## src/rtl/cpu_pkg.sv

```systemverilog
// Shared definitions for the 16-bit CPU control path.
// Includes FSM state encodings, opcode map and ALU operation codes.
package cpu_pkg;

    typedef enum logic [2:0] {
        ST_FETCH  = 3'd0,
        ST_DECODE = 3'd1,
        ST_EXEC   = 3'd2,
        ST_MEM    = 3'd3,
        ST_WB     = 3'd4,
        ST_HALT   = 3'd5
    } state_t;

    localparam int unsigned OP_ADD  = 0;
    localparam int unsigned OP_SUB  = 1;
    localparam int unsigned OP_AND  = 2;
    localparam int unsigned OP_OR   = 3;
    localparam int unsigned OP_ORI  = 4;
    localparam int unsigned OP_XOR  = 5;
    localparam int unsigned OP_SLT  = 6;
    localparam int unsigned OP_SW   = 7;
    localparam int unsigned OP_LW   = 8;
    localparam int unsigned OP_BLT  = 9;
    // 4-bit encoding of halt; wider opcode fields use all ones.
    localparam int unsigned OP_HALT = 15;

    localparam int unsigned ALU_ADD = 0;
    localparam int unsigned ALU_SUB = 1;
    localparam int unsigned ALU_OR  = 3;

endpackage

```

## src/rtl/opcode_class_decode.sv

```systemverilog
// Combinational classification of an opcode into its instruction class.
// Shared by the control FSM's next-state logic and its output decode.
module opcode_class_decode
    import cpu_pkg::*;
#(
    parameter int OPCODE_W = 4
) (
    input  logic [OPCODE_W-1:0] op,
    output logic                is_rtype,
    output logic                is_ori,
    output logic                is_lw,
    output logic                is_sw,
    output logic                is_blt,
    output logic                is_halt,
    output logic                is_illegal
);

    always_comb begin
        is_rtype   = (op == OPCODE_W'(OP_ADD)) || (op == OPCODE_W'(OP_SUB)) ||
                     (op == OPCODE_W'(OP_AND)) || (op == OPCODE_W'(OP_OR))  ||
                     (op == OPCODE_W'(OP_XOR)) || (op == OPCODE_W'(OP_SLT));
        is_ori     = (op == OPCODE_W'(OP_ORI));
        is_sw      = (op == OPCODE_W'(OP_SW));
        is_lw      = (op == OPCODE_W'(OP_LW));
        is_blt     = (op == OPCODE_W'(OP_BLT));
        is_halt    = &op;
        is_illegal = !(is_rtype || is_ori || is_sw || is_lw || is_blt || is_halt);
    end

endmodule

```

## src/rtl/multicycle_control_unit.sv

```systemverilog
// Multicycle FETCH/DECODE/EXEC/MEM/WB sequencer for the 16-bit datapath.
// Handshakes with variable-latency memory and counts retired instructions.
module multicycle_control_unit
    import cpu_pkg::*;
#(
    parameter int OPCODE_W = 4,
    parameter int ALUCTR_W = 3,
    parameter int CNT_W    = 16
) (
    input  logic                clk,
    input  logic                rst,
    input  logic [OPCODE_W-1:0] opcode,
    input  logic                mem_ready,
    output logic                mem_req,
    output logic                mem_we,
    output logic                ir_write,
    output logic                pc_write,
    output logic                branch,
    output logic                reg_dst,
    output logic                alu_src,
    output logic                mem_to_reg,
    output logic                reg_write,
    output logic                ext_op,
    output logic [ALUCTR_W-1:0] alu_ctr,
    output logic                halted,
    output logic                illegal,
    output logic [CNT_W-1:0]    instr_count
);

    state_t              state;
    state_t              state_next;
    logic [OPCODE_W-1:0] op_q;
    logic [OPCODE_W-1:0] dec_op;
    logic                retire;
    logic                is_rtype, is_ori, is_lw, is_sw, is_blt, is_halt, is_illegal;

    // DECODE classifies the live opcode; later states use the latched copy.
    assign dec_op = (state == ST_DECODE) ? opcode : op_q;

    opcode_class_decode #(
        .OPCODE_W(OPCODE_W)
    ) u_class (
        .op        (dec_op),
        .is_rtype  (is_rtype),
        .is_ori    (is_ori),
        .is_lw     (is_lw),
        .is_sw     (is_sw),
        .is_blt    (is_blt),
        .is_halt   (is_halt),
        .is_illegal(is_illegal)
    );

    always_comb begin
        state_next = state;
        retire     = 1'b0;
        case (state)
            ST_FETCH:  if (mem_ready) state_next = ST_DECODE;
            ST_DECODE: begin
                if (is_illegal)   state_next = ST_FETCH;
                else if (is_halt) state_next = ST_HALT;
                else              state_next = ST_EXEC;
            end
            ST_EXEC: begin
                if (is_blt) begin
                    state_next = ST_FETCH;
                    retire     = 1'b1;
                end else if (is_lw || is_sw) begin
                    state_next = ST_MEM;
                end else begin
                    state_next = ST_WB;
                end
            end
            ST_MEM: begin
                if (mem_ready) begin
                    if (is_sw) begin
                        state_next = ST_FETCH;
                        retire     = 1'b1;
                    end else begin
                        state_next = ST_WB;
                    end
                end
            end
            ST_WB: begin
                state_next = ST_FETCH;
                retire     = 1'b1;
            end
            ST_HALT:   state_next = ST_HALT;
            default:   state_next = ST_FETCH;
        endcase
    end

    always_ff @(posedge clk or posedge rst) begin
        if (rst) begin
            state       <= ST_FETCH;
            op_q        <= '0;
            instr_count <= '0;
        end else begin
            state <= state_next;
            if (state == ST_DECODE) op_q <= opcode;
            if (retire) instr_count <= instr_count + CNT_W'(1);
        end
    end

    always_comb begin
        mem_req    = 1'b0;
        mem_we     = 1'b0;
        ir_write   = 1'b0;
        pc_write   = 1'b0;
        branch     = 1'b0;
        reg_dst    = 1'b0;
        alu_src    = 1'b0;
        mem_to_reg = 1'b0;
        reg_write  = 1'b0;
        ext_op     = 1'b0;
        alu_ctr    = '0;
        halted     = 1'b0;
        illegal    = 1'b0;
        case (state)
            ST_FETCH: begin
                mem_req  = 1'b1;
                // A completing fetch must not load IR/PC while reset is held.
                ir_write = mem_ready && !rst;
                pc_write = mem_ready && !rst;
            end
            ST_DECODE: illegal = is_illegal;
            ST_EXEC: begin
                alu_src = is_ori || is_lw || is_sw;
                ext_op  = is_lw || is_sw || is_blt;
                branch  = is_blt;
                if (is_rtype)    alu_ctr = ALUCTR_W'(op_q[2:0]);
                else if (is_ori) alu_ctr = ALUCTR_W'(ALU_OR);
                else if (is_blt) alu_ctr = ALUCTR_W'(ALU_SUB);
                else             alu_ctr = ALUCTR_W'(ALU_ADD);
            end
            ST_MEM: begin
                mem_req = 1'b1;
                mem_we  = is_sw;
            end
            ST_WB: begin
                reg_write  = 1'b1;
                mem_to_reg = is_lw;
                reg_dst    = is_rtype;
            end
            ST_HALT:  halted = 1'b1;
            default: ;
        endcase
    end

endmodule

```

## config.mk

```make
export PLATFORM = asap7
export DESIGN_NAME = multicycle_control_unit
export DESIGN_NICKNAME = d
export VERILOG_FILES = /design/src/rtl/cpu_pkg.sv /design/src/rtl/opcode_class_decode.sv /design/src/rtl/multicycle_control_unit.sv
export SDC_FILE = /design/constraint.sdc
export NUM_CORES = 1
export LEC_CHECK = 0
export BUFFER_PORTS_ARGS = -buffer_cell BUFx2_ASAP7_75t_R
export CORE_MARGIN = 2
export CORE_UTILIZATION = 60
export CORNER = BC
export CTS_BUF_LIST = BUFx8_ASAP7_75t_R
export DETAILED_ROUTE_END_ITERATION = 8
export GPL_TIMING_DRIVEN = 0
export HOLD_SLACK_MARGIN = 12.0
export PLACE_DENSITY = 0.89
export SLEW_MARGIN = 0
export SYNTH_ARGS = -nofsm -noshare
export SYNTH_HDL_FRONTEND = slang
export SYNTH_HIERARCHICAL = 1
export SYNTH_MINIMUM_KEEP_SIZE = 0
export SYNTH_SLANG_ARGS = --single-unit
```

## constraint.sdc

```tcl
# times in ps, capacitances in fF
create_clock -name clk -period 890 [get_ports clk]
set_input_delay 0 -clock clk [delete_from_list [all_inputs] [get_ports clk]]
set_output_delay 0 -clock clk [all_outputs]
set_load 1 [all_outputs]
```

## asap7_excerpts/config.mk

```make
# Some lines of asap7/config.mk
# A value set with ?= is a default, which the design's own settings replace.
export DONT_USE_CELLS          = *x1p*_ASAP7* *xp*_ASAP7*
export DONT_USE_CELLS          += SDF* ICG*
export IO_PLACER_H             ?= M4
export IO_PLACER_V             ?= M5
export PLACE_DENSITY ?= 0.60
export MIN_ROUTING_LAYER       ?= M2
export MIN_CLK_ROUTING_LAYER   ?= M4
export MAX_ROUTING_LAYER       ?= M7
```

## asap7_excerpts/tech.lef

```lef
# Some lines of asap7/lef/asap7_tech_1x_201209.lef
LAYER M1
  TYPE ROUTING ;
  DIRECTION VERTICAL ;
  PITCH 0.036 ;
  WIDTH 0.018 ;
END M1
LAYER M2
  TYPE ROUTING ;
  DIRECTION HORIZONTAL ;
  WIDTH 0.018 ;
  PITCH 0.045 0.036 ;
END M2
LAYER M3
  TYPE ROUTING ;
  DIRECTION VERTICAL ;
  PITCH 0.036 ;
  WIDTH 0.018 ;
END M3
LAYER M4
  TYPE ROUTING ;
  DIRECTION HORIZONTAL ;
  PITCH 0.048 ;
  WIDTH 0.024 ;
END M4
LAYER M5
  TYPE ROUTING ;
  DIRECTION VERTICAL ;
  PITCH 0.048 ;
  WIDTH 0.024 ;
END M5
LAYER M6
  TYPE ROUTING ;
  DIRECTION HORIZONTAL ;
  PITCH 0.064 ;
  WIDTH 0.032 ;
END M6
LAYER M7
  TYPE ROUTING ;
  DIRECTION VERTICAL ;
  PITCH 0.064 ;
  WIDTH 0.032 ;
  TYPE ROUTING ;
  DIRECTION VERTICAL ;
END M7
# Some lines of asap7/lef/asap7sc7p5t_28_R_1x_220121a.lef
SITE asap7sc7p5t
  CLASS CORE ;
  SIZE 0.054 BY 0.270 ;
END asap7sc7p5t
```

## asap7_excerpts/setRC.tcl

```tcl
# Some lines of asap7/setRC.tcl
# Resistance in kohm and capacitance in fF, per um of wire. Final timing uses extracted values instead.
set_layer_rc -layer M2 -resistance 4.62311E-02 -capacitance 1.84542E-01
set_layer_rc -layer M3 -resistance 3.63251E-02 -capacitance 1.53955E-01
set_layer_rc -layer M4 -resistance 2.03083E-02 -capacitance 1.89434E-01
set_layer_rc -layer M5 -resistance 1.93005E-02 -capacitance 1.71593E-01
set_layer_rc -layer M6 -resistance 1.18619E-02 -capacitance 1.76146E-01
set_layer_rc -layer M7 -resistance 1.25311E-02 -capacitance 1.47030E-01
set_wire_rc -signal -resistance 3.23151E-02 -capacitance 1.73323E-01
set_wire_rc -clock -resistance 5.13971E-02 -capacitance 1.44549E-01
```

## asap7_excerpts/cells.lib

```liberty
/* Parts of the Liberty data used for synthesis and timing (excerpt, values as in the source). It
   holds, for a selection of cell families, the type with the most instances after synthesis of the
   first run. Some cells of the worst setup path after synthesis of the first run are included.
   Delay tables are given for some arcs of that path. Where several tables fit an arc's edges, the
   slowest sets its delay; tables that set no delay on this path are left out. Further tables are
   examples, with their first few index points only. All files have the units and conditions of the
   first. Other cells, attributes and tables are omitted. */
/* asap7/lib/NLDM/asap7sc7p5t_AO_RVT_FF_nldm_211120.lib.gz */
library (asap7sc7p5t_AO_RVT_FF_nldm_211120) {
  delay_model : table_lookup;
  capacitive_load_unit (1,ff);
  leakage_power_unit : "1pW";
  time_unit : "1ps";
  voltage_unit : "1V";
  nom_temperature : 0;
  nom_voltage : 0.77;
  operating_conditions (PVT_0P77V_0C) {
    process : 1;
    temperature : 0;
    voltage : 0.77;
  }
  lu_table_template (delay_template_7x7_x1) {
    variable_1 : input_net_transition;
    variable_2 : total_output_net_capacitance;
  }
  cell (AO21x1_ASAP7_75t_R) {
    area : 0.08748;
    pin (Y) {
      direction : output;
      function : "(A1 * A2) + (B)";
      timing () {
        related_pin : "B";
        timing_sense : positive_unate;
        timing_type : combinational;
        when : "(!A1 * A2)";
        cell_fall (delay_template_7x7_x1) {
          index_1 ("5, 10, 20, 40, 80, 160, 320");
          index_2 ("0.72, 1.44, 2.88, 5.76, 11.52, 23.04, 46.08");
          values ( \
            "14.9859, 17.1689, 20.9613, 27.8794, 41.2786, 67.9014, 121.083", \
            "16.1007, 18.2854, 22.0666, 28.9953, 42.4014, 69.0261, 122.209", \
            "18.1893, 20.3957, 24.1997, 31.1317, 44.5267, 71.1549, 124.335", \
            "21.4145, 23.7052, 27.5874, 34.5734, 48.0512, 74.688, 127.859", \
            "26.231, 28.6314, 32.6428, 39.769, 53.2913, 80.0352, 133.199", \
            "33.7709, 36.3984, 40.5847, 47.8101, 61.3779, 88.0961, 141.433", \
            "45.2899, 48.1824, 52.787, 60.49, 74.245, 101.124, 154.347" \
          );
        }
      }
    }
    pin (A1) {
      direction : input;
      capacitance : 0.620008;
    }
    pin (A2) {
      direction : input;
      capacitance : 0.634173;
    }
    pin (B) {
      direction : input;
      capacitance : 0.634463;
    }
  }
}
/* asap7/lib/NLDM/asap7sc7p5t_INVBUF_RVT_FF_nldm_220122.lib.gz */
library (asap7sc7p5t_INVBUF_RVT_FF_nldm_211120) {
  lu_table_template (delay_template_7x7_x1) {
    variable_1 : input_net_transition;
    variable_2 : total_output_net_capacitance;
  }
  power_lut_template (power_template_7x7_x1) {
    variable_1 : input_transition_time;
    variable_2 : total_output_net_capacitance;
  }
  cell (BUFx2_ASAP7_75t_R) {
    area : 0.0729;
    pin (Y) {
      direction : output;
      function : "A";
      timing () {
        related_pin : "A";
        timing_sense : positive_unate;
        timing_type : combinational;
        cell_rise (delay_template_7x7_x1) {
          index_1 ("5, 10, 20, 40, 80, 160, 320");
          index_2 ("1.44, 2.88, 5.76, 11.52, 23.04, 46.08, 92.16");
          values ( \
            "12.833, 15.1458, 19.2469, 27.0069, 42.2618, 72.6543, 133.354", \
            "14.375, 16.6819, 20.7855, 28.5441, 43.7948, 74.1835, 134.892", \
            "17.1077, 19.4002, 23.4934, 31.2509, 46.5124, 76.8973, 137.61", \
            "20.8177, 23.184, 27.2907, 35.1222, 50.3904, 80.7705, 141.482", \
            "25.6039, 28.1015, 32.3042, 40.0777, 55.4388, 85.8452, 146.558", \
            "31.6728, 34.398, 38.8072, 46.5747, 61.8341, 92.0182, 152.527", \
            "38.4882, 41.6179, 46.4592, 54.3858, 69.8277, 100.137, 160.306" \
          );
        }
      }
    }
    pin (A) {
      direction : input;
      capacitance : 0.577042;
    }
  }
  cell (INVx1_ASAP7_75t_R) {
    area : 0.04374;
    leakage_power () {
      value : 32.6162;
    }
    pin (Y) {
      direction : output;
      function : "!A";
      internal_power () {
        related_pin : "A";
        rise_power (power_template_7x7_x1) {
          index_1 ("5, 10, 20");
          index_2 ("0.72, 1.44, 2.88");
          values ( \
            "0.156114, 0.160783, 0.164614", \
            "0.150311, 0.153121, 0.155965", \
            "0.152338, 0.153436, 0.154352" \
          );
        }
      }
    }
    pin (A) {
      direction : input;
      capacitance : 0.683716;
    }
  }
}
/* asap7/lib/NLDM/asap7sc7p5t_SIMPLE_RVT_FF_nldm_211120.lib.gz */
library (asap7sc7p5t_SIMPLE_RVT_FF_nldm_250407) {
  cell (AND2x2_ASAP7_75t_R) {
    area : 0.08748;
    cell_leakage_power : 91.3895;
    leakage_power () {
      value : 91.3895;
    }
    pin (Y) {
      direction : output;
      function : "(A * B)";
    }
    pin (A) {
      direction : input;
      capacitance : 0.565527;
    }
    pin (B) {
      direction : input;
      capacitance : 0.577011;
    }
  }
  cell (OR4x1_ASAP7_75t_R) {
    area : 0.10206;
    cell_leakage_power : 68.2901;
    leakage_power () {
      value : 68.2901;
    }
    pin (Y) {
      direction : output;
      function : "(A) + (B) + (C) + (D)";
    }
    pin (A) {
      direction : input;
      capacitance : 0.65693;
    }
    pin (B) {
      direction : input;
      capacitance : 0.613645;
    }
    pin (C) {
      direction : input;
      capacitance : 0.612334;
    }
    pin (D) {
      direction : input;
      capacitance : 0.630443;
    }
  }
}
/* asap7/lib/NLDM/asap7sc7p5t_SEQ_RVT_FF_nldm_220123.lib */
library (asap7sc7p5t_SEQ_RVT_FF_nldm_220123) {
  power_lut_template (passive_power_template_7x1) {
    variable_1 : input_transition_time;
  }
  cell (DFFASRHQNx1_ASAP7_75t_R) {
    area : 0.37908;
    leakage_power () {
      value : 190.671;
    }
    pin (QN) {
      direction : output;
      function : "IQN";
    }
    pin (CLK) {
      direction : input;
      capacitance : 0.503152;
      internal_power () {
        when : "(!D * !RESETN * !SETN * !QN)";
        rise_power (passive_power_template_7x1) {
          index_1 ("5, 10, 20");
          values ( \
            "0.3345, 0.32966, 0.324972" \
          );
        }
      }
    }
    pin (D) {
      direction : input;
      capacitance : 0.623429;
    }
    pin (RESETN) {
      direction : input;
      capacitance : 0.802909;
    }
    pin (SETN) {
      direction : input;
      capacitance : 1.16446;
    }
    ff (IQN,IQNN) {
      clear : "!SETN";
      clocked_on : "CLK";
      next_state : "!D";
      preset : "!RESETN";
    }
  }
}
```

==> Cells and area after synthesis of the first run, for the excerpt's cell types <==
{ "synth_cell_usage": {"columns": ["lib_cell", "n", "area_um2"], "rows": [
  ["INVx1", 28, 1.225],
  ["DFFASRHQNx1", 23, 8.719],
  ["OR4x1", 11, 1.123],
  ["AND2x2", 10, 0.875],
  ["AO21x1", 5, 0.437],
  ["BUFx2", 3, 0.219],
  ["types not in the excerpt (26)", 73, 8.719],
  ["all cells", 153, 21.316]
]} }

==> Slew, load and delay along the worst setup path after synthesis of the first run <==
No wires, ideal clock.
{ "synth_path_start": {"path_kind": "register -> register", "launch_clk_at_ps": 0.0} }
{ "synth_arcs": {"columns": ["lib_cell", "arc", "edge_in_out", "input_transition_ps", "fanout", "output_load_fF", "cell_delay_ps", "t_out_ps"], "rows": [
  ["DFFASRHQNx1", "CLK->QN", "rise->fall", 0.0, 5, 3.27, 46.5, 46.5],
  ["INVx1", "A->Y", "fall->rise", 28.7, 5, 3.92, 21.4, 67.9],
  ["AND3x1", "A->Y", "rise->rise", 29.1, 1, 0.58, 20.9, 88.8],
  ["BUFx2", "A->Y", "rise->rise", 8.7, 10, 8.07, 23.5, 112.3],
  ["NOR2x1", "B->Y", "rise->fall", 26.7, 1, 0.63, 9.2, 121.6],
  ["AO21x1", "B->Y", "fall->fall", 11.5, 5, 6.12, 30.2, 151.7],
  ["NOR2x2", "A->Y", "fall->rise", 32.7, 3, 2.59, 13.1, 164.8],
  ["AND3x1", "C->Y", "rise->rise", 16.9, 6, 4.63, 30.6, 195.4],
  ["AOI221x1", "A1->Y", "rise->fall", 31.9, 7, 4.84, 37.5, 232.9],
  ["BUFx6f", "A->Y", "fall->fall", 56.8, 10, 7.44, 26.1, 259.0],
  ["OR5x1", "B->Y", "fall->fall", 11.5, 1, 1.70, 33.0, 292.0],
  ["XNOR2x1", "B->Y", "fall->rise", 16.6, 1, 0.62, 9.6, 301.6]
]} }
{ "synth_capture": {"arrival_time_ps": 301.6, "required_time_ps": 874.8, "slack_ps": 573.2} }

==> results summary, run 1 <==
The total of endpoints with negative setup slack in the final report came out at 0. The total negative setup slack came out at 0 ps. Synthesis instantiated 32 different standard cells from the library. The die outline width is 9.96 µm. The floorplan die area came out at 99.2 µm². 0 antenna diodes ended up in the layout. The maximum achievable frequency came out at about 2900 MHz. Combinational logic burns between 50% and 60% of the power.

The switching share of power came out at 42.5%. The worst hold path belongs to the class in -> reg. The detail-routed net length per standard cell is around 1.7 µm. The via count of the first global-routing pass is around 1500.

The clock tree from TritonCTS is built. Summing the sequential cell areas from Yosys gives 40.9% of the chip area. The run finished with clean final reports.

The final wirelength is 449 µm. The area fraction of the dominant cell type after synthesis is 40.9%. The count of clock tree sinks came out at 23.

After layout, the worst path uses 39.1% of the clock period. Yosys attributes the largest share of cell area to DFFASRHQNx1_ASAP7_75t_R, XNOR2x2_ASAP7_75t_R, INVx1_ASAP7_75t_R. Setup repair after global routing left no endpoint under its margin. For this design the total switching power over the nets is 0.0848 mW.

The top-level I/O count came out at 38. The detailed-routing iteration count for the pre-antenna-repair pass is 3. The detailed router's first-iteration violation count came out at 27. The area of the placeable core is 33.4 µm². The number of cells on the worst reg-to-reg path is 11. The port buffer count came out at 37.

The cell sitting at the root of the clock tree is a BUFx8_ASAP7_75t_R. For this run, the number of Yosys warnings is 33. The post-synthesis async set-or-reset flop share is 100%. The post-synthesis sequential element count came out at 23. The time the worst path needs with I/O delays and setup is between 300 and 400 ps.

In this run the remaining antenna-violating nets after routing total 0. The dominant synthesized flop cell is DFFASRHQNx1_ASAP7_75t_R. The area growth from synthesis to layout is 30.1%.

The final RePlAce weighted congestion is ~0.52. The number of buffers created by CTS is 3. The total global routing overflow is 0. The clock tree buffer depth is 2. The share of post-route cells with drive strength above 1 came out at 41.9%.

The instance count of the mapped netlist came out at 153. The transition time of the tightest slew-check pin came out at 150 ps. Headroom to the max-slew limit came out at 53.3%. The cell count of the worst hold path is 4. The post-cts gate resize count came out at 0. The power density over the cells came out at 7210 nW/µm². The final-report hold violation count is 0.

The internal power of the cells totals 0.115 mW. The number of max-cap violations came out at 0. The depth of the CTS H-tree came out at 1.

The share of the core filled with cells came out at 83.1%. Sequential cells burn approximately 28% of the power. The required time of the critical path came out at between 900 and 1000 ps. The largest net degree at the start of global routing came out at 25. The first global-routing pass estimated 704 µm of wire. The height of the chip came out at between 9 and 10 µm. The top fanout value on the critical path came out at 10.

The worst clock skew came out at 1.90 ps. The finished layout cell area is 27.7 µm². Summing every instance area after synthesis gives 21.3 µm². Dividing the synthesized area by the synthesized cell count gives 0.139 µm². The clock network burns 14.2% of the power. Data on the critical path arrives at its endpoint at approximately 370 ps.

The post-detailed-placement cell area came out at ~26 µm². Total power for the finished layout comes to 0.200 mW. The highest ir drop seen on vdd came out at 5.80 mV. The post-detailed-route DRC marker count came out at 0. The critical path launch point type is a flip-flop.

At the later pin of the worst-skew pair, clock insertion delay measures 35 ps. The clock transition at the registers of the reported paths is 13 ps. The via density per instance is roughly 6. The max-slew violation total from the final report came out at 0. Row generation in the floorplan step produced 21 rows.

The final HPWL from detailed placement is 352 µm. The finished layout holds 271 standard cells, fillers aside. Across every metal layer, demand over resource in global routing totals under 10%. Once the floorplan was initialized, standard cells occupied 63.9% of the core. The type of the worst setup path is reg -> reg. The final layout contains 237 nets. The cell leakage power came out at approximately 15 nW. STA classifies the critical path endpoint as a flip-flop. The number of vias after detailed routing is approximately 1600. The cell count after placement is 254. The largest total area in the synthesized netlist belongs to DFFASRHQNx1_ASAP7_75t_R.
==> metal layers <==
metal | track usage, % | wire length (µm)
M7 | 0 | 0
M6 | 0 | 0
M5 | 1.33 | 14
M4 | 2.20 | 49
M3 | 11.4 | 231
M2 | 11.1 | 153
==> power groups by stage <==
stage / combinational (mW) / sequential, mW / clock [mW]
floorplan: 0.0935 / 0.0559 / 0
global placement: 0.111 / 0.0568 / 0
detailed placement: 0.114 / 0.0571 / 0
CTS: 0.115 / 0.0565 / 0.0284
global route: 0.120 / 0.0572 / 0.0297
finish: 0.115 / 0.0565 / 0.0284
==> registers in the layout, indices dropped and copies added, names as in the netlist <==
register	flops
state	3
instr_count	16
op_q	4
==> worst max-delay path, stage by stage, from the launching register on <==
cell	delay (ps)
DFFASRHQNx1_ASAP7_75t_R	52
INVx1_ASAP7_75t_R	24
AND3x1_ASAP7_75t_R	22
BUFx2_ASAP7_75t_R	25
NOR2x1_ASAP7_75t_R	11
AO21x1_ASAP7_75t_R	31
NOR2x2_ASAP7_75t_R	15
AND3x1_ASAP7_75t_R	32
AOI221x1_ASAP7_75t_R	44
BUFx6f_ASAP7_75t_R	28
OR5x1_ASAP7_75t_R	34
XNOR2x1_ASAP7_75t_R	11
==> kinds of logic after synthesis <==
group,count (synthesis),synth area share [%]
AOI/OAI and AO/OA,17,9.03
xor gates and xnor gates,15,11.8
buffers and inverters,36,9.51
DFF,23,40.9
other,1,0.205
and+or+nand+nor,61,28.6
==> cell usage after synthesis (all sizes together) (4+ instances only) <==
library cell / n
INV: 30
XNOR2: 15
OR3: 5
AND2: 12
NOR2: 8
OR5: 4
AND3: 11
OA21: 4
OR2: 5
OR4: 11
DFFASRHQN: 23
AO21: 5
BUF: 6
==> layout by cell type, fill, tap and decap left out, types with 2 or more instances in the layout <==
| cell | Yosys | layout |
|---|---|---|
| INVx3_ASAP7_75t_R | 2 | 2 |
| AND2x2_ASAP7_75t_R | 10 | 10 |
| DFFASRHQNx1_ASAP7_75t_R | 23 | 23 |
| XNOR2x1_ASAP7_75t_R | 7 | 7 |
| OR5x1_ASAP7_75t_R | 4 | 4 |
| AO21x1_ASAP7_75t_R | 5 | 5 |
| OR2x2_ASAP7_75t_R | 5 | 5 |
| BUFx2_ASAP7_75t_R | 3 | 53 |
| OR4x1_ASAP7_75t_R | 11 | 11 |
| BUFx6f_ASAP7_75t_R | 3 | 3 |
| TIEHIx1_ASAP7_75t_R | 1 | 23 |
| NOR2x1_ASAP7_75t_R | 7 | 7 |
| NAND2x1_ASAP7_75t_R | 2 | 2 |
| OR3x1_ASAP7_75t_R | 4 | 4 |
| AND2x4_ASAP7_75t_R | 2 | 2 |
| INVx1_ASAP7_75t_R | 28 | 28 |
| OAI21x1_ASAP7_75t_R | 2 | 2 |
| BUFx8_ASAP7_75t_R | 0 | 3 |
| OA21x2_ASAP7_75t_R | 4 | 4 |
| XNOR2x2_ASAP7_75t_R | 8 | 8 |
| AND3x1_ASAP7_75t_R | 10 | 10 |
==> metrics by stage <==
| step | setup slack, ps | hold slack [ps] |
|---|---|---|
| after global routing | 531 | 12.2 |
| after CTS | 543 | 12.0 |
| after floorplan | 573 | 3.54 |
| after global placement | 552 | 20.7 |
| final | 542 | 12.5 |
| after detailed placement | 546 | 21.0 |
==> repair_timing <==
action / CTS / global route
endpoints found under the hold margin: 30 / 1
hold buffers: 12 / 1
setup buffers: 0 / 0
endpoints found under the setup margin: 0 / 0
==> worst paths after layout <==
| check | startpoint | end | slack [ps] |
|---|---|---|---|
| hold / removal | mem_ready | state[0]$_DFFE_PP0P_ | 12 |
| max in group asynchronous | rst | state[2]$_DFFE_PP0P_ | 853 |
| min in group asynchronous | rst | instr_count[3]$_DFFE_PP0P_ | 13 |
| setup / recovery | state[0]$_DFFE_PP0P_ | instr_count[15]$_DFFE_PP0P_ | 542 |
| setup reg to reg | state[0]$_DFFE_PP0P_ | instr_count[15]$_DFFE_PP0P_ | 542 |
| hold reg to reg | instr_count[15]$_DFFE_PP0P_ | instr_count[15]$_DFFE_PP0P_ | 44 |
==> layout make-up <==
class | instances | area (µm²)
Multi-Input combinational cell | 93 | 10.5
Tie cell | 23 | 1.01
Inverter | 30 | 1.37
Fill cell | 138 | 5.64
Timing Repair Buffer | 50 | 3.65
Tap cell | 42 | 1.22
Buffer | 6 | 0.656
Clock inverter | 1 | 0.0583
Sequential cell | 23 | 8.72
Clock buffer | 3 | 0.525
No activity file was read; power rests on OpenSTA's default activity.
==> run 2: changes to the inputs <==
- CORE_UTILIZATION: 60 -> 56
- PLACE_DENSITY: 0.89 -> 0.84
- clock period: 890 -> 353 ps (I/O delays scaled with it)
==> run 2 against run 1 <==
  * Design area grew 0.53%
  * Register-to-register slack worse by 520 ps
  * Combinational power rose to 2.5 times the previous value
  * Core utilization fell by 6.2 points
  * Clock power rose by 150%
  * Sequential power rose to 2.5 times the previous value
==> results summary, run 2 (synthesis gave the netlist of run 1 again) <==
The flow ran to the end, and the final reports show no timing, DRC or antenna violations. The number of vias after detailed routing came out at 1630 (-0.12%). The total global routing overflow is 0 (unchanged). The clock tree buffer depth is 2 (unchanged). The fill cell total of the finished layout came out at 182 (+32%). The count of inserted antenna diode cells came to 0 (unchanged). The final HPWL from detailed placement was 343 µm (-2.6%). The signal on the critical path passes through INVx1, AND3x1, BUFx2, NOR2x1, AO21x1, NOR2x2, AND3x1, AOI221x1, BUFx3, OR5x1, XNOR2x2.

The via density per instance is 5.95 (-1.2%). The final RePlAce weighted congestion came to 0.505 (-3.3%). The worst-skew pair later-pin latency came to 35 ps (about the same).

The register-to-register setup slack came out at 19 ps (-523 ps). The height of the chip came to 10.2 µm (+2.1%). The post-cts gate resize count is 0 (unchanged). The cell leakage power is 15.5 nW (+0.85%).

The port buffer count is 37 (unchanged). TritonCTS built the clock tree. STA classifies the critical path startpoint as a flip-flop. instr_count holds more flip-flops than any other register. The sum of routed wire segments on M2 came to 144 µm (-5.9%). The final-report hold violation count was 0 (unchanged). The count of clock tree sinks is 23 (unchanged). The detailed router's first-iteration violation count came out at 36 (+33%). The detailed-routing iteration count for the pre-antenna-repair pass came to 3 (unchanged). The max-slew violation total from the final report came out at 0 (unchanged).

The top fanout value on the critical path came out at 10 (unchanged). The wire length on M4 was 44 µm (-10%). The top-level I/O count is 38 (unchanged). The max-slew headroom at the worst pin is 55.2% (+1.9 points). The number of max-cap violations came out at 0 (unchanged).

The area of the placeable core came to 36.2 µm² (+8.6%). The effective utilization at floorplan is 58.8% (-5.1 points). The number of buffers created by CTS came out at 3 (unchanged). The total negative setup slack came out at 0 ps (unchanged). The total of endpoints with negative setup slack in the final report is 0 (unchanged). Setup repair after global routing left no endpoint under its margin.

The cell family contributing the most delay on the critical path is simple AND/OR/NAND/NOR gates. The arrival time of the worst setup path is 356 ps (-13 ps). By startpoint and endpoint, the worst setup path is classified as reg -> reg. The delay of the slowest critical-path stage is 54 ps (+2 ps). The area growth from synthesis to layout came out at 30.8%. The floorplan row count was 22 (+4.8%). The overall routing resource usage came out at 5.23% (-0.16 points). The time the worst path needs with I/O delays and setup was 334 ps (-14.2 ps). In this run the worst hold path is classified as in -> async. The number of antenna-violating nets in the routed design came out at 0 (unchanged). The clock transition at the registers of the reported paths is 13 ps (about the same).

The via count of the first global-routing pass came out at 1488 (-0.93%). The share of post-route cells with drive strength above 1 is 42.2% (+0.25 points). The root buffer cell chosen for the clock tree is BUFx8_ASAP7_75t_R.

The worst hold slack was 12.3 ps (-0.196 ps). The largest net degree at the start of global routing is 25 (unchanged). The global-route wire length before repair is 715 µm (+1.6%). The post-detailed-route DRC marker count is 0 (unchanged). The share of the cycle needed by the critical path after routing came out at 94.6% (+55 points).

The largest individual stage delay along the critical path comes from the cell DFFASRHQNx1_ASAP7_75t_R. The depth of the CTS H-tree came out at 1 (unchanged). The total buffers and inverters traversed by the critical path came out at 3 (unchanged). In the final layout, the registers with the most flip-flops are instr_count (16), op_q (4), state (3). The number of flip-flops under the largest register name came out at 16 (unchanged).

The worst setup path is captured at a flip-flop. The floorplan die area is 103 µm² (+4.2%). The maximum achievable frequency came to 3000 MHz (+4.3%). The transition time of the tightest slew-check pin is 144 ps (-6.06 ps).

The highest ir drop seen on vdd is 5.96 mV (+2.7%). The die outline width is 10.2 µm (+2.1%). The cell repeated most along the worst path is AND3x1_ASAP7_75t_R. The net total in the final layout came out at 238 (+0.42%). The power density over the cells was 18200 nW/µm² (+150%).

Leaving out fill and tap cells, the most frequent cell in the layout is BUFx2_ASAP7_75t_R. The required time of the critical path came out at 375 ps (-536 ps). The top cell types in the final layout, fill and taps aside, are BUFx2_ASAP7_75t_R, INVx1_ASAP7_75t_R, DFFASRHQNx1_ASAP7_75t_R, TIEHIx1_ASAP7_75t_R, OR4x1_ASAP7_75t_R.

The worst clock skew is 1.99 ps (+0.0896 ps). The final wirelength is 440 µm (-2.0%). The detail-routed net length per standard cell is 1.61 µm (-3.1%). The wire length on M3 came out at 232 µm (+0.43%).
run 2: worst reg2reg max path, stage by stage (launching register included):
cell and delay (ps):
DFFASRHQNx1_ASAP7_75t_R 54, INVx1_ASAP7_75t_R 25, AND3x1_ASAP7_75t_R 23, BUFx2_ASAP7_75t_R 25, NOR2x1_ASAP7_75t_R 12, AO21x1_ASAP7_75t_R 31
NOR2x2_ASAP7_75t_R 15, AND3x1_ASAP7_75t_R 33, AOI221x1_ASAP7_75t_R 26, BUFx3_ASAP7_75t_R 24, OR5x1_ASAP7_75t_R 32, XNOR2x2_ASAP7_75t_R 22
run 2: what timing repair did:
action,CTS,global route
setup buffers,0,1
hold endpoints to repair,30,0
setup endpoints to repair,0,7
hold buffers,13,0
run 2: report_power, final:
group / internal [mW] / leakage, nW / switching, mW
Sequential: 0.116 / 2.51 / 0.0273
Combinational: 0.138 / 12.5 / 0.155
Clock: 0.0396 / 0.489 / 0.0313
run 2: path summary, 6_finish.rpt:
check | depth (start not counted) | startpoint | end
hold / removal | 3 | rst | instr_count[12]$_DFFE_PP0P_
setup reg to reg | 11 | state[0]$_DFFE_PP0P_ | instr_count[8]$_DFFE_PP0P_
setup / recovery | 11 | state[0]$_DFFE_PP0P_ | instr_count[8]$_DFFE_PP0P_
max in group asynchronous | 3 | rst | op_q[0]$_DFF_PP0_
min in group clk | 4 | mem_ready | state[0]$_DFFE_PP0P_
hold reg to reg | 2 | instr_count[15]$_DFFE_PP0P_ | instr_count[15]$_DFFE_PP0P_
run 2: through the flow:
| stage | setup slack (ps) | power (mW) | cell area [µm²] | utilization [%] | std cells |
|---|---|---|---|---|---|
| after floorplan | 36.2 | 0.377 | 22.3 | - | 175 |
| after global placement | 11.7 | 0.424 | 26.3 | 72.4 | 256 |
| after detailed placement | 8.70 | 0.430 | 26.3 | 72.4 | 256 |
| after CTS | 7.35 | 0.506 | 27.8 | 76.7 | 273 |
| after global routing | 6.81 | 0.527 | 27.9 | 76.9 | 274 |
| final | 19.2 | 0.507 | 27.9 | 76.9 | 274 |
run 2: routing by layer:
metal	track usage (%)	share of wire, %
M2	10.7	33
M5	0.947	4.3
M4	2.08	10
M6	0	0
M7	0	0
M3	11.5	53
run 2: area by class of cell:
cell class	count	area, µm²	share of cell area [%]
clock inverters	1	0.0583	0.209
tie cells	23	1.01	3.61
multi-input cells	93	10.5	37.8
repair buffers	51	3.73	13.4
plain buffers	6	0.656	2.35
clock buffers	3	0.525	1.88
inverters	30	1.37	4.92
flip-flops and latches	23	8.72	31.3
well taps	44	1.28	4.60
